### config.mk
export PLATFORM = asap7
export DESIGN_NAME = pc_sequencer_flat
export DESIGN_NICKNAME = d
export VERILOG_FILES = /design/src/rtl/pc_seq_pkg.sv /design/src/rtl/pc_sequencer_if.sv /design/src/rtl/ret_addr_stack.sv /design/src/rtl/pc_sequencer.sv /design/src/flat_wrapper.sv
export SDC_FILE = /design/constraint.sdc
export NUM_CORES = 1
export LEC_CHECK = 0
export BUFFER_PORTS_ARGS = -buffer_cell BUFx3_ASAP7_75t_R
export CORE_AREA = 1 1 14.7 14.9
export CORNER = TC
export CTS_CLUSTER_SIZE = 28
export DETAILED_ROUTE_END_ITERATION = 6
export DIE_AREA = 0 0 15.7 15.9
export PLACE_DENSITY = 0.76
export SYNTH_ARGS = -nofsm -noshare
export SYNTH_HDL_FRONTEND = slang
export SYNTH_SLANG_ARGS = --single-unit
export TNS_END_PERCENT = 1
### constraint.sdc
# times in ps, capacitances in fF
create_clock -name clk -period 285 [get_ports clk]
set_input_delay 42.75 -clock clk [delete_from_list [all_inputs] [get_ports clk]]
set_output_delay 42.75 -clock clk [all_outputs]
set_load 10 [all_outputs]
### src/rtl/pc_seq_pkg.sv
// Shared types for the fetch/execute sequencer.
//  state_e   : FSM state encoding (also driven out on the debug port)
//  pc_sel_e  : next-PC source chosen when the datapath signals exec_done
//  pick_sel  : resolves the ret > call > br_take > sequential priority
//              (halt_in is handled ahead of this in the FSM)
package pc_seq_pkg;

    typedef enum logic [1:0] {
        S_FETCH  = 2'd0,
        S_EXEC   = 2'd1,
        S_UPDATE = 2'd2,
        S_HALT   = 2'd3
    } state_e;

    typedef enum logic [1:0] {
        SEL_SEQ  = 2'd0,
        SEL_BR   = 2'd1,
        SEL_CALL = 2'd2,
        SEL_RET  = 2'd3
    } pc_sel_e;

    function automatic pc_sel_e pick_sel(input logic ret_i, input logic call_i,
                                         input logic br_i);
        pc_sel_e sel;
        if (ret_i)       sel = SEL_RET;
        else if (call_i) sel = SEL_CALL;
        else if (br_i)   sel = SEL_BR;
        else             sel = SEL_SEQ;
        return sel;
    endfunction

endpackage

### src/rtl/pc_sequencer_if.sv
// Instruction-memory fetch bus.
//  imem_req   : request, held high until imem_ack
//  imem_addr  : fetch address, valid while imem_req
//  imem_ack   : fetch complete, imem_data valid in the same cycle
//  imem_data  : fetched instruction
// Handshake: a transfer completes on a rising edge where imem_req and
// imem_ack are both high; imem_ack while imem_req is low has no effect.
interface pc_sequencer_if #(
    parameter int AW = 16,
    parameter int IW = 16
);
    logic          imem_req;
    logic [AW-1:0] imem_addr;
    logic          imem_ack;
    logic [IW-1:0] imem_data;

    modport master (
        output imem_req,
        output imem_addr,
        input  imem_ack,
        input  imem_data
    );

    modport slave (
        input  imem_req,
        input  imem_addr,
        output imem_ack,
        output imem_data
    );
endinterface

### src/rtl/ret_addr_stack.sv
// Return-address stack (LIFO) used for call/ret.
//  clk, reset : clock, synchronous active-high reset (pointer only)
//  push       : store push_data on top (ignored when full)
//  pop        : drop the top entry (ignored when empty)
//  push_data  : address to push
//  top        : current top entry (meaningless when empty)
//  full/empty : ptr == DEPTH / ptr == 0
// Entry storage is deliberately not reset; only the pointer is.
module ret_addr_stack #(
    parameter int AW    = 16,
    parameter int DEPTH = 4
) (
    input  logic          clk,
    input  logic          reset,
    input  logic          push,
    input  logic          pop,
    input  logic [AW-1:0] push_data,
    output logic [AW-1:0] top,
    output logic          full,
    output logic          empty
);
    localparam int PW = $clog2(DEPTH);
    localparam logic [PW:0]   FULL_PTR = (PW + 1)'(DEPTH);
    localparam logic [PW:0]   PTR_ONE  = (PW + 1)'(1);
    localparam logic [PW-1:0] IDX_ONE  = PW'(1);

    logic [AW-1:0] mem_q [DEPTH];
    logic [PW:0]   ptr_q, ptr_d;
    logic [PW-1:0] top_idx;

    assign full    = (ptr_q == FULL_PTR);
    assign empty   = (ptr_q == '0);
    assign top_idx = ptr_q[PW-1:0] - IDX_ONE;
    assign top     = mem_q[top_idx];

    always_comb begin
        ptr_d = ptr_q;
        if (push && !full)
            ptr_d = ptr_q + PTR_ONE;
        else if (pop && !empty)
            ptr_d = ptr_q - PTR_ONE;
    end

    always_ff @(posedge clk) begin
        if (reset) ptr_q <= '0;
        else       ptr_q <= ptr_d;
    end

    // ptr_q low bits address the next free slot; full blocks the push so
    // the wrapped index at ptr==DEPTH is never written.
    always_ff @(posedge clk) begin
        if (push && !full)
            mem_q[ptr_q[PW-1:0]] <= push_data;
    end

endmodule

### src/rtl/pc_sequencer.sv
// Fetch/execute sequencer owning the program-counter load port.
//  clk, reset : clock, synchronous active-high reset
//  pc_in      : current pc register value
//  ld_pc      : next-PC value to the pc register
//  wr_pc      : pc register write strobe, one-cycle pulse in UPDATE
//  imem       : fetch bus (master side)
//  ir         : latched instruction; ir_valid high throughout EXEC
//  exec_done  : datapath finished; br_take/call/ret/br_target/halt_in sampled
//  halted     : in HALT (absorbing until reset)
//  stack_err  : sticky, return-stack overflow/underflow caused the halt
//  dbg_state  : current FSM state
// All outputs are registered. Loop: FETCH -> EXEC -> UPDATE -> FETCH.
module pc_sequencer
    import pc_seq_pkg::*;
#(
    parameter int AW        = 16,
    parameter int IW        = 16,
    parameter int RAS_DEPTH = 4
) (
    input  logic                  clk,
    input  logic                  reset,
    input  logic [AW-1:0]         pc_in,
    output logic [AW-1:0]         ld_pc,
    output logic                  wr_pc,
    pc_sequencer_if.master        imem,
    output logic [IW-1:0]         ir,
    output logic                  ir_valid,
    input  logic                  exec_done,
    input  logic                  br_take,
    input  logic                  call,
    input  logic                  ret,
    input  logic [AW-1:0]         br_target,
    input  logic                  halt_in,
    output logic                  halted,
    output logic                  stack_err,
    output state_e                dbg_state
);
    localparam logic [AW-1:0] PC_ONE = AW'(1);

    state_e        state_q, state_d;
    logic [AW-1:0] ld_pc_q, ld_pc_d;
    logic          wr_pc_q, wr_pc_d;
    logic          req_q, req_d;
    logic [AW-1:0] addr_q, addr_d;
    logic [IW-1:0] ir_q, ir_d;
    logic          ir_valid_q, ir_valid_d;
    logic          halted_q, halted_d;
    logic          stack_err_q, stack_err_d;

    pc_sel_e       sel;
    logic [AW-1:0] pc_inc;
    logic          ras_push, ras_pop, ras_full, ras_empty;
    logic [AW-1:0] ras_top;

    assign pc_inc = pc_in + PC_ONE;   // wraps at 2^AW
    assign sel    = pick_sel(ret, call, br_take);

    ret_addr_stack #(
        .AW    (AW),
        .DEPTH (RAS_DEPTH)
    ) u_ras (
        .clk       (clk),
        .reset     (reset),
        .push      (ras_push),
        .pop       (ras_pop),
        .push_data (pc_inc),
        .top       (ras_top),
        .full      (ras_full),
        .empty     (ras_empty)
    );

    always_comb begin
        state_d     = state_q;
        ld_pc_d     = ld_pc_q;
        wr_pc_d     = 1'b0;
        req_d       = req_q;
        addr_d      = addr_q;
        ir_d        = ir_q;
        ir_valid_d  = ir_valid_q;
        halted_d    = halted_q;
        stack_err_d = stack_err_q;
        ras_push    = 1'b0;
        ras_pop     = 1'b0;

        case (state_q)
            S_FETCH: begin
                if (!req_q) begin
                    // First FETCH cycle after reset: raise the request.
                    req_d  = 1'b1;
                    addr_d = pc_in;
                end else if (imem.imem_ack) begin
                    req_d      = 1'b0;
                    ir_d       = imem.imem_data;
                    ir_valid_d = 1'b1;
                    state_d    = S_EXEC;
                end else begin
                    addr_d = pc_in;
                end
            end

            S_EXEC: begin
                if (exec_done) begin
                    ir_valid_d = 1'b0;
                    if (halt_in) begin
                        state_d  = S_HALT;
                        halted_d = 1'b1;
                    end else begin
                        state_d = S_UPDATE;
                        wr_pc_d = 1'b1;
                        case (sel)
                            SEL_RET: begin
                                if (ras_empty) begin
                                    state_d     = S_HALT;
                                    wr_pc_d     = 1'b0;
                                    halted_d    = 1'b1;
                                    stack_err_d = 1'b1;
                                end else begin
                                    ras_pop = 1'b1;
                                    ld_pc_d = ras_top;
                                end
                            end
                            SEL_CALL: begin
                                if (ras_full) begin
                                    state_d     = S_HALT;
                                    wr_pc_d     = 1'b0;
                                    halted_d    = 1'b1;
                                    stack_err_d = 1'b1;
                                end else begin
                                    ras_push = 1'b1;
                                    ld_pc_d  = br_target;
                                end
                            end
                            SEL_BR:  ld_pc_d = br_target;
                            default: ld_pc_d = pc_inc;
                        endcase
                    end
                end
            end

            S_UPDATE: begin
                // pc_in still holds the old value here; the register takes
                // ld_pc on this edge, so the next fetch address is ld_pc.
                state_d = S_FETCH;
                req_d   = 1'b1;
                addr_d  = ld_pc_q;
            end

            default: begin
                // S_HALT: absorbing, all inputs ignored.
            end
        endcase
    end

    always_ff @(posedge clk) begin
        if (reset) begin
            state_q     <= S_FETCH;
            ld_pc_q     <= '0;
            wr_pc_q     <= 1'b0;
            req_q       <= 1'b0;
            addr_q      <= '0;
            ir_q        <= '0;
            ir_valid_q  <= 1'b0;
            halted_q    <= 1'b0;
            stack_err_q <= 1'b0;
        end else begin
            state_q     <= state_d;
            ld_pc_q     <= ld_pc_d;
            wr_pc_q     <= wr_pc_d;
            req_q       <= req_d;
            addr_q      <= addr_d;
            ir_q        <= ir_d;
            ir_valid_q  <= ir_valid_d;
            halted_q    <= halted_d;
            stack_err_q <= stack_err_d;
        end
    end

    assign ld_pc          = ld_pc_q;
    assign wr_pc          = wr_pc_q;
    assign imem.imem_req  = req_q;
    assign imem.imem_addr = addr_q;
    assign ir             = ir_q;
    assign ir_valid       = ir_valid_q;
    assign halted         = halted_q;
    assign stack_err      = stack_err_q;
    assign dbg_state      = state_q;

endmodule

### src/flat_wrapper.sv
// flat-port wrapper written by rule: the top's interface ports become plain ports
module pc_sequencer_flat import pc_seq_pkg::*;
#(
    parameter int AW        = 16,
    parameter int IW        = 16,
    parameter int RAS_DEPTH = 4
)
  (clk, reset, pc_in, ld_pc, wr_pc, ir, ir_valid, exec_done, br_take, call, ret, br_target, halt_in, halted, stack_err, dbg_state, imem_imem_req, imem_imem_addr, imem_imem_ack, imem_imem_data);
  pc_sequencer_if #(.AW(AW), .IW(IW)) imem_i ();
  input  logic clk;
  input  logic reset;
  input  logic [AW-1:0] pc_in;
  output logic [AW-1:0] ld_pc;
  output logic wr_pc;
  output logic [IW-1:0] ir;
  output logic ir_valid;
  input  logic exec_done;
  input  logic br_take;
  input  logic call;
  input  logic ret;
  input  logic [AW-1:0] br_target;
  input  logic halt_in;
  output logic halted;
  output logic stack_err;
  output state_e dbg_state;
  output wire logic [$bits(imem_i.imem_req)-1:0] imem_imem_req;
  output wire logic [$bits(imem_i.imem_addr)-1:0] imem_imem_addr;
  input wire logic [$bits(imem_i.imem_ack)-1:0] imem_imem_ack;
  input wire logic [$bits(imem_i.imem_data)-1:0] imem_imem_data;
  assign imem_imem_req = imem_i.imem_req;
  assign imem_imem_addr = imem_i.imem_addr;
  assign imem_i.imem_ack = imem_imem_ack;
  assign imem_i.imem_data = imem_imem_data;
  pc_sequencer #(.AW(AW), .IW(IW), .RAS_DEPTH(RAS_DEPTH)) u_core (.clk(clk), .reset(reset), .pc_in(pc_in), .ld_pc(ld_pc), .wr_pc(wr_pc), .imem(imem_i), .ir(ir), .ir_valid(ir_valid), .exec_done(exec_done), .br_take(br_take), .call(call), .ret(ret), .br_target(br_target), .halt_in(halt_in), .halted(halted), .stack_err(stack_err), .dbg_state(dbg_state));
endmodule
# After elaboration in Yosys (flattened, before gate mapping)

Memory sizes are Yosys's and may differ from the RTL's.
Index checks and enable logic that the tools add are counted.

Flip-flop bits (word level): 58
RAM bits: 64
Input port bits: 56
Logic and storage cells: 97
Memories: 1

Memories:

| name               | words | bits a word | read ports | clocked after memory_dff | write ports | RTL line             | RTL |
|---|---|---|---|---|---|---|---|
| u_core.u_ras.mem_q | 4     | 16          | 1          | 0                        | 1           | ret_addr_stack.sv:27 | `logic [AW-1:0] mem_q [DEPTH];` |

Add/sub/neg operators: 4
Eq/ne operators: 16
Muxes and demuxes: 43
Bitwise logic cells: 3
Reduce and logical (&&, ||, !) cells: 20

Operator list:

| operator                | count |
|---|---|
| $mux W16                | 4 |
| $pmux W16 S3            | 1 |
| $pmux W16 S2            | 1 |
| $mux W1                 | 23 |
| $add A16 B1 Y16 const B | 1 |
| $mux W2                 | 6 |
| $ne A2 B2 Y1 const B    | 6 |
| $reduce_and A5 Y1       | 2 |
| $ne A3 B3 Y1 const B    | 3 |
| $pmux W1 S2             | 4 |
| $reduce_and A4 Y1       | 2 |
| $reduce_bool A2 Y1      | 4 |
| $eq A2 B2 Y1 const B    | 3 |
| $mux W3                 | 2 |
| $pmux W2 S3             | 1 |
| $reduce_and A6 Y1       | 1 |
| $reduce_bool A3 Y1      | 2 |
| $eq A2 B1 Y1 const B    | 2 |
| $pmux W2 S2             | 1 |
| $reduce_or A4 Y1        | 1 |
| $add A3 B1 Y3 const B   | 1 |
| $eq A3 B3 Y1 const B    | 1 |
| $logic_not A3 Y1        | 1 |
| $not A1 Y1              | 3 |
| 8 further kinds         | 10 |

# Logic depth before layout (Yosys ltp)

Gate-level depths: netlist of the first run.

Depth in word-level cells: 11
Mapped depth: 8

# By module

A second synthesis of the first run with hierarchy kept.

Cell total of the unflattened synthesis: 743
Area, all modules: 92.321 um^2

By module, submodules not included:

| module         | instances | cells each | area an instance (um^2) | seq. area each (um^2) |
|---|---|---|---|---|
| ret_addr_stack | 1         | 384        | 46.948                  | 19.537 |
| pc_sequencer   | 1         | 359        | 45.373                  | 16.038 |

# Least setup slack after synthesis of the first run

Ideal clock, no wire load.

Kind: register to register
Start point: register u_core.state_q[1], in the netlist u_core.dbg_state[1]
End point: register u_core.addr_q[5], in the netlist u_core.imem.imem_addr[5]
Setup time: 20.4 ps
Arrival time: 256.2 ps
Required time: 264.6 ps
Setup slack: 8.4 ps
Stages on the path, launching flop included: 8
Path buffers: 2
Clock period less this slack: 276.6 ps
Cell sequence: DFFHQNx1 -> INVx2 -> OR4x1 -> BUFx6f -> AND2x4 -> BUFx6f -> OA211x2 -> AOI211x1

Word-level cells in the longest chain between the ends: 3
Elaborated cells between the ends (all ways): 6

Ends and longest elaborated chain:

| element                                                                    | RTL line            | RTL |
|---|---|---|
| start, declared                                                            | pc_sequencer.sv:40  | `state_e state_q, state_d;` |
| start signal, assigned                                                     | pc_sequencer.sv:166 | `state_q <= state_d;` |
| $logic_not A2 Y1 / $eq A2 B2 Y1 (equally long branches)                    | pc_sequencer.sv:85  | `case (state_q)` |
| $ne A3 B3 Y1 (no source line) / $reduce_bool A2 Y1 (equally long branches) | --                  |  |
| $reduce_and A2 Y1 (no source line)                                         | --                  |  |
| end signal, assigned                                                       | pc_sequencer.sv:170 | `addr_q <= addr_d;` |
| end, declared                                                              | pc_sequencer.sv:44  | `logic [AW-1:0] addr_q, addr_d;` |

Parallel ways exist; a longest one is shown, timed or not.
A chain may end at the register's enable or synchronous reset.

# Final worst setup path of the first run

Start point: register u_core.u_ras.ptr_q[1]
End point: register u_core.ld_pc_q[11], in the netlist u_core.ld_pc[11]

Word-level cells in the longest chain between the ends: 4
Elaborated cells between the ends (all ways): 9

Ends and longest elaborated chain:

| element                | RTL line             | RTL |
|---|---|---|
| start, declared        | ret_addr_stack.sv:28 | `logic [PW:0] ptr_q, ptr_d;` |
| start signal, assigned | ret_addr_stack.sv:46 | `else ptr_q <= ptr_d;` |
| $sub A2 B1 Y2          | ret_addr_stack.sv:33 | `assign top_idx = ptr_q[PW-1:0] - IDX_ONE;` |
| $mem_v2 Z4 W16         | --                   |  |
| $mux W16               | pc_sequencer.sv:112  | `if (ras_empty) begin` |
| $pmux W16 S3           | pc_sequencer.sv:110  | `case (sel)` |
| end signal, assigned   | pc_sequencer.sv:167  | `ld_pc_q <= ld_pc_d;` |
| end, declared          | pc_sequencer.sv:41   | `logic [AW-1:0] ld_pc_q, ld_pc_d;` |

Parallel ways exist; a longest one is shown, timed or not. The select of a mux whose other input is x is not followed.

==> results of run 1 <==
==> power by group through the flow <==
stage / clock, mW / sequential [mW] / combinational (mW)
final: 0.635 / 0.584 / 0.265
after global routing: 0.655 / 0.585 / 0.275
after CTS: 0.638 / 0.585 / 0.265
after detailed placement: 0 / 0.599 / 0.258
after global placement: 0 / 0.598 / 0.255
after floorplan: 0 / 0.596 / 0.199
==> logic make-up after synthesis <==
kind of cell	share of synthesized area, %
AO/OA/AOI/OAI	27.7
XOR/XNOR	2.99
buffers and inverters	9.06
flip-flops	39.0
AND/OR/NAND/NOR	21.2
==> final cells by class <==
| cell class | count | area, sq um | area share (%) |
|---|---|---|---|
| clock buffers | 27 | 5.70 | 5.15 |
| clock inverters | 5 | 0.394 | 0.356 |
| inverters | 87 | 3.88 | 3.51 |
| multi-input cells | 439 | 47.4 | 42.8 |
| flip-flops and latches | 122 | 35.6 | 32.2 |
| well taps | 102 | 2.97 | 2.69 |
| repair buffers | 164 | 14.7 | 13.3 |
==> worst min-delay path, cell delays in order <==
cell	delay [ps]
BUFx3	14
AND3x1	14
OA211x2	30
==> stage by stage <==
stage / setup slack, ps / std cells
finish: 8.63 / 946
global route: 0.414 / 946
CTS: 7.28 / 946
detailed placement: 10.3 / 889
global placement: 13.7 / 889
floorplan: 8.37 / 699
==> state kept, by name, summed over array words and instances (netlist names) <==
register	cells
u_core.u_ras.mem_q	64
u_core.imem.imem_addr	16
u_core.ir	16
u_core.ld_pc	16
u_core.u_ras.ptr_q	3
u_core.dbg_state	2
u_core.halted	1
u_core.imem.imem_req	1
u_core.ir_valid	1
u_core.stack_err	1
u_core.wr_pc	1
==> what timing repair did <==
action	4_1_cts	5_1_grt
hold endpoints to repair	23	0
resized for setup	0	2
setup endpoints to repair	0	5
hold buffers	25	0
==> layer usage <==
layer	vias up	part of all wire, %	GRT usage, %
M7	-	0	0
M6	0	0	0
M5	0	3.6	3.35
M4	64	8.8	2.53
M3	382	49	20.5
M2	3565	38	21.8
M1	2638	-	-
==> final timing paths <==
path                                                          start                             endpoint  depth (start not counted)
worst max-delay path             u_core.u_ras.ptr_q[1]$_SDFFE_PP0P_        u_core.ld_pc[11]$_SDFFE_PP0P_                          6
worst min-delay path                                   br_target[5]         u_core.ld_pc[5]$_SDFFE_PP0P_                          3
worst max register to register   u_core.u_ras.ptr_q[1]$_SDFFE_PP0P_        u_core.ld_pc[11]$_SDFFE_PP0P_                          6
worst min register to register  u_core.u_ras.mem_q[3][14]$_DFFE_PP_  u_core.u_ras.mem_q[3][14]$_DFFE_PP_                          1
==> synth_stat cells (all sizes together), types with 5 or more instances <==
library cell / count / area [sq um]
DFFHQN: 122 / 35.6
NAND2: 113 / 9.94
INV: 87 / 3.88
OA211: 66 / 7.70
OA21: 66 / 6.74
BUF: 51 / 4.39
OR2: 23 / 2.01
AND2: 22 / 1.98
AOI211: 22 / 3.85
AO21: 17 / 1.49
OR3: 15 / 1.34
AND3: 12 / 1.18
AOI21: 12 / 1.40
OAI21: 12 / 1.40
AND4: 10 / 1.02
XNOR2: 10 / 1.60
NOR2: 7 / 0.671
XOR2: 7 / 1.12
AND5: 5 / 0.758
AO221: 5 / 0.729
AOI221: 5 / 1.02
==> cells in the final DEF, fill, tap and decap left out, types with 4 or more instances in the layout <==
cell and n:
BUFx3 129, DFFHQNx1 121, NAND2x1 112, INVx1 84, OA21x2 66, OA211x2 66, BUFx2 25, OR2x2 23
AOI211x1 22, BUFx10 22, AND2x2 21, AO21x1 17, OR3x1 13, AOI21x1 12, OAI21x1 12, AND4x1 10
XNOR2x2 10, AND3x1 10, BUFx6f 9, XOR2x2 7, NOR2x1 6, AO221x1 5, AOI221x1 5, AND5x1 4
INVx3 4
==> summary.md, run 1 <==
| Metric | Value |
|---|---|
| Status | `finished clean` |
| Post-CTS Setup Inserts | `0` |
| Via density | `approximately 7` |
| Max-slew violations | `0` |
| Post-Synthesis Cells | `around 700` |
| Req. time, crit path | `358 ps` |
| Sw frac | `roughly a quarter` |
| M2 wire length | `roughly 760 um` |
| Crit-path cells | `NAND2x1, NOR2x1, OR3x2, BUFx3, AOI211x1, AOI221x1` |
| Synth Warn # | `1` |
| RSZ-0062 raised after global routing | `no` |
| Synth Flop Type | `DFFHQNx1` |
| Worst skew pair latency | `83 ps` |
| Minimum clock period | `roughly 280 ps` |
| DP Area | `103 sq um` |
| RePlAce Congestion | `0.557` |
| Remaining global-route overflow | `0` |
| Crit path kind | `reg -> reg` |
| Root buf cell | `BUFx4` |
| Logic pwr share | `roughly 18%` |
| Sequential share of power | `slightly below 40%` |
| Slew @ Worst Pin | `roughly 81 ps` |
| Clock-pin slew on the worst setup and hold paths | `roughly 14 ps` |
| Pwr/cell area | `about 13000 nW/um^2` |
| Max Cap Viol | `0` |
| Fin Setup TNS | `0 ps` |
| Clock Tree Buf Depth | `2` |
| Max FO, Critical Path | `13` |
| DRC | `0` |
| Crit path buffers/inverters | `1` |
| Tot Pwr | `between 1 and 1.5 mW` |
| Final Util | `around three fifths` |
| Remaining antenna violation count | `0` |
| Final period util | `97.0%` |
| Final Cell Area | `roughly 110 sq um` |
| HP Class | `in -> reg` |
| I/O pin count | `~110` |
| Pint | `between 1 and 1.5 mW` |
| Fillers | `~860` |
| Detailed-route via count | `roughly 6600` |
| Mapped Nets | `755` |
| Clock share of power | `between 40% and 50%` |
| Critical path's slowest cell | `DFFHQNx2` |
| Slew headroom | `around three quarters` |
| Die Span X | `approximately 16 um` |
| Core Region | `188 sq um` |
| CP delay by family, top | `simple AND/OR/NAND/NOR gates` |
| R2r setup slk | `between 8 and 9 ps` |
| Endpoints failing setup | `0` |
| Lkg Pwr | `about 110 nW` |
| Syn Std Cell Area | `91.2 sq um` |
| Critical Path Source Type | `flip-flop` |
| Final wirelength | `1.97 mm` |
| M4 Wirelength | `about 170 um` |
| Mean routed wirelength per cell | `around 2.1 um` |
| Share of layout cells above drive strength 1 | `between 40% and 50%` |
| Vias in the first global route | `6454` |
| Final HPWL DP | `1.45 mm` |
| Net switching power | `around 0.39 mW` |
| Total CTS buffers | `17` |
| Layout net count | `887` |
| Die area | `roughly 250 sq um` |
| Synth cell types | `38` |
| Die H | `15.9 um` |
| Initial Util | `around 48%` |
| Htree depth | `4` |
| M3 WL post-DR | `972 um` |
| First-pass GRT wire length | `approximately 3.2 mm` |
| CTS tree | `built` |
| P&R area growth vs syn | `21.2%` |
| Final hold slack | `~5.6 ps` |
| Seq/Total Area, Yosys | `between 30 and 40%` |
| Syn avg cell area | `between 0.1 and 0.15 sq um` |
| Critical Path End Type | `flip-flop` |
| Cell row count | `51` |
| Tot GR Track Use | `slightly below 10%` |
| Synth Register Bits | `122` |
| Clock Sinks | `~120` |
| Max Clk Rate | `3620 MHz` |
| Port Buffers | `between 100 and 150` |
| Crit path largest cell delay | `roughly 79 ps` |
| Ant. Diodes | `0` |
| Worst IR drop on VDD | `around 0.0039 V` |
| Worst Path Arrival | `349 ps` |
| Final Hold Viols | `0` |
| Largest net degree at the start of global routing | `40` |
| Asr flop ratio synth | `0%` |
| DRT iter0 DRCs | `155` |
| TritonRoute pass-1 iters | `4` |
| Worst Skew | `4.42 ps` |
(Power assumes the default switching activity.)
==> inputs of run 2 (changes only) <==
Settings changed: CELL_PAD_IN_SITES_DETAIL_PLACEMENT set to 1, CELL_PAD_IN_SITES_GLOBAL_PLACEMENT set to 1, CORE_AREA 1 1 14.7 14.9 to 1 1 15.4 15.6, DIE_AREA 0 0 15.7 15.9 to 0 0 16.4 16.6, PLACE_DENSITY 0.76 to 0.84, SKIP_LAST_GASP set to 1.
==> run 2 against run 1 <==
Against the previous run:
- design area about the same
- first-iteration DRC count decreased by 7.7%
- clock power decreased by 10%
- power decreased by 4.1%
- routed wire length increased by 13%
- via count increased by 3.7%
- clock skew increased by 0.70 ps
- register-to-register slack about the same
- core utilization decreased by 5.0 points
- critical endpoint is now u_core.ld_pc[10]$_SDFFE_PP0P_
- largest power group is now sequential cells
- highest routed layer unchanged
==> summary.md, run 2 (synthesized netlist as in run 1, its figures left out) <==
| Metric | Value |
|---|---|
| Crit path buffers/inverters | `1` |
| Critical Path End Type | `flip-flop` |
| CP delay by family, top | `simple AND/OR/NAND/NOR gates` |
| P&R area growth vs syn | `21.1%` |
| Layout net count | `between 800 and 900` |
| Most Crowded Layer GR | `M2` |
| Post-route insts no fill | `approximately 960` |
| Pwr/cell area | `between 10000 and 15000 nW/um^2` |
| Die H | `16.6 um` |
| Total CTS buffers | `17` |
| Max Cap Viol | `0` |
| Lkg Pwr | `113 nW` |
| Initial Util | `between 40% and 50%` |
| Slew @ Worst Pin | `101 ps` |
| M4 Usage GRT | `between 2 and 2.5%` |
| Most used cell along the critical path | `OR3x2` |
| HP Class | `in -> reg` |
| Largest net degree at the start of global routing | `35` |
| Mean routed wirelength per cell | `about 2.3 um` |
| Worst IR drop on VDD | `roughly 0.0037 V` |
| RSZ-0062 raised after global routing | `yes` |
| Slew headroom | `between 60% and 70%` |
| Worst Skew | `between 5 and 6 ps` |
| Minimum clock period | `about 280 ps` |
| Flip-flop and latch area | `35.6 sq um` |
| Max Clk Rate | `approximately 3600 MHz` |
| Htree depth | `4` |
| Port Buffers | `110` |
| Tot GR Track Use | `about a tenth` |
| Root buf cell | `BUFx4` |
| Critical path's slowest cell | `DFFHQNx1` |
| Endpoints failing setup | `0` |
| TritonRoute pass-1 iters | `4` |
| Max FFs per register | `64` |
| Tot Pwr | `~1.4 mW` |
| First-pass GRT wire length | `between 3 and 4 mm` |
| Max-slew violations | `0` |
| Ant. Diodes | `0` |
| Final wirelength | `2.22 mm` |
| Cell row count | `53` |
| Crit path kind | `reg -> reg` |
| M3 GRT Util | `roughly a fifth` |
| Remaining global-route overflow | `0` |
| Crit path from | `u_core.dbg_state[1]$_SDFFE_PP0P_` |
| Critical Path Source Type | `flip-flop` |
| DRT iter0 DRCs | `approximately 140` |
| Final Cell Area | `about 110 sq um` |
| Req. time, crit path | `between 300 and 400 ps` |
| Share of layout cells above drive strength 1 | `around 49%` |
| Remaining antenna violation count | `0` |
| Clock-pin slew on the worst setup and hold paths | `about 14 ps` |
| Multi-input logic area | `47.4 sq um` |
| Fillers | `~1400` |
| DP Area | `between 100 and 150 sq um` |
| Die Span X | `about 16 um` |
| Detailed-route via count | `between 6000 and 7000` |
| Vias in the first global route | `~6700` |
| Max FO, Critical Path | `14` |
| Clock Tree Buf Depth | `2` |
| Crit path largest cell delay | `approximately 63 ps` |
| GRT M2 Usage | `between 20 and 25%` |
| Final period util | `a little over nine tenths` |
| Final Hold Viols | `0` |
| Core Region | `between 200 and 250 sq um` |
| Hold_sp | `br_target[5]` |
| Crit-path cells | `NAND2x1, OR3x2, OR3x2, BUFx4f, AOI211x1, AOI221x1` |
| Worst Path Arrival | `roughly 350 ps` |
| Status | `finished clean` |
| Dpl cells | `approximately 900` |
| DRC | `0` |
| CTS tree | `built` |
| Commonest non-fill, non-tap cells in the layout | `BUFx3 (137), DFFHQNx1 (120), NAND2x1 (112)` |
| Final HPWL DP | `1.59 mm` |
| Clock Sinks | `roughly 120` |
| RePlAce Congestion | `0.574` |
| I/O pin count | `111` |
| Commonest non-fill, non-tap cell in the layout | `BUFx3` |
| Die area | `about 270 sq um` |
| Worst skew pair latency | `about 84 ps` |
| Reg2Reg Launch Point | `u_core.dbg_state[1]$_SDFFE_PP0P_` |
| Via density | `7.22` |
[run 2: path summary, 6_finish.rpt]
check                                                           end  slack [ps]  cells after the start
worst max-delay path                  u_core.ld_pc[10]$_SDFFE_PP0P_           8                      6
worst min-delay path                   u_core.ld_pc[5]$_SDFFE_PP0P_           6                      3
worst max register to register        u_core.ld_pc[10]$_SDFFE_PP0P_           8                      6
worst min register to register  u_core.u_ras.mem_q[3][11]$_DFFE_PP_          54                      1
[run 2: stage by stage]
stage | setup TNS, ps | hold WS, ps | utilization (%) | setup slack, ps
2_1_floorplan | 0 | 52.1 | - | 8.37
3_3_place_gp | 0 | 53.1 | 50.2 | 12.0
3_5_place_dp | 0 | 53.7 | 50.2 | 4.53
4_1_cts | 0 | 3.22 | 53.6 | 0.682
5_1_grt | -0.280 | 1.01 | 53.8 | -0.280
6_report | 0 | 5.56 | 53.8 | 7.63
[run 2: final cells by class]
class / count / share of cell area [%]
Clock buffer: 28 / 4.66
Clock inverter: 3 / 0.198
Inverter: 87 / 3.52
Multi-Input combinational cell: 439 / 42.9
Sequential cell: 122 / 32.2
Tap cell: 106 / 2.80
Timing Repair Buffer: 170 / 13.7
[run 2: power breakdown]
group	internal, mW	leakage [nW]	total [mW]	switching (mW)
Combinational	0.116	78.0	0.268	0.152
Sequential	0.561	26.9	0.585	0.0242
Clock	0.366	7.72	0.571	0.205
Total	1.04	113	1.42	0.381
[run 2: what timing repair did]
action,4_1_cts,5_1_grt
setup buffers,0,3
hold buffers,22,0
hold endpoints to repair,22,0
setup endpoints to repair,0,9
resized for setup,0,3
[run 2: per-layer routing]
metal | wire length, um | vias up
M1 | - | 2649
M2 | 857 | 3816
M3 | 1120 | 360
M4 | 175 | 70
M5 | 72 | 0
M6 | 0 | 0
M7 | 0 | -
[run 2: worst min-delay path: stages]
cell	delay, ps
BUFx3	14
AND3x1	14
OA211x2	30
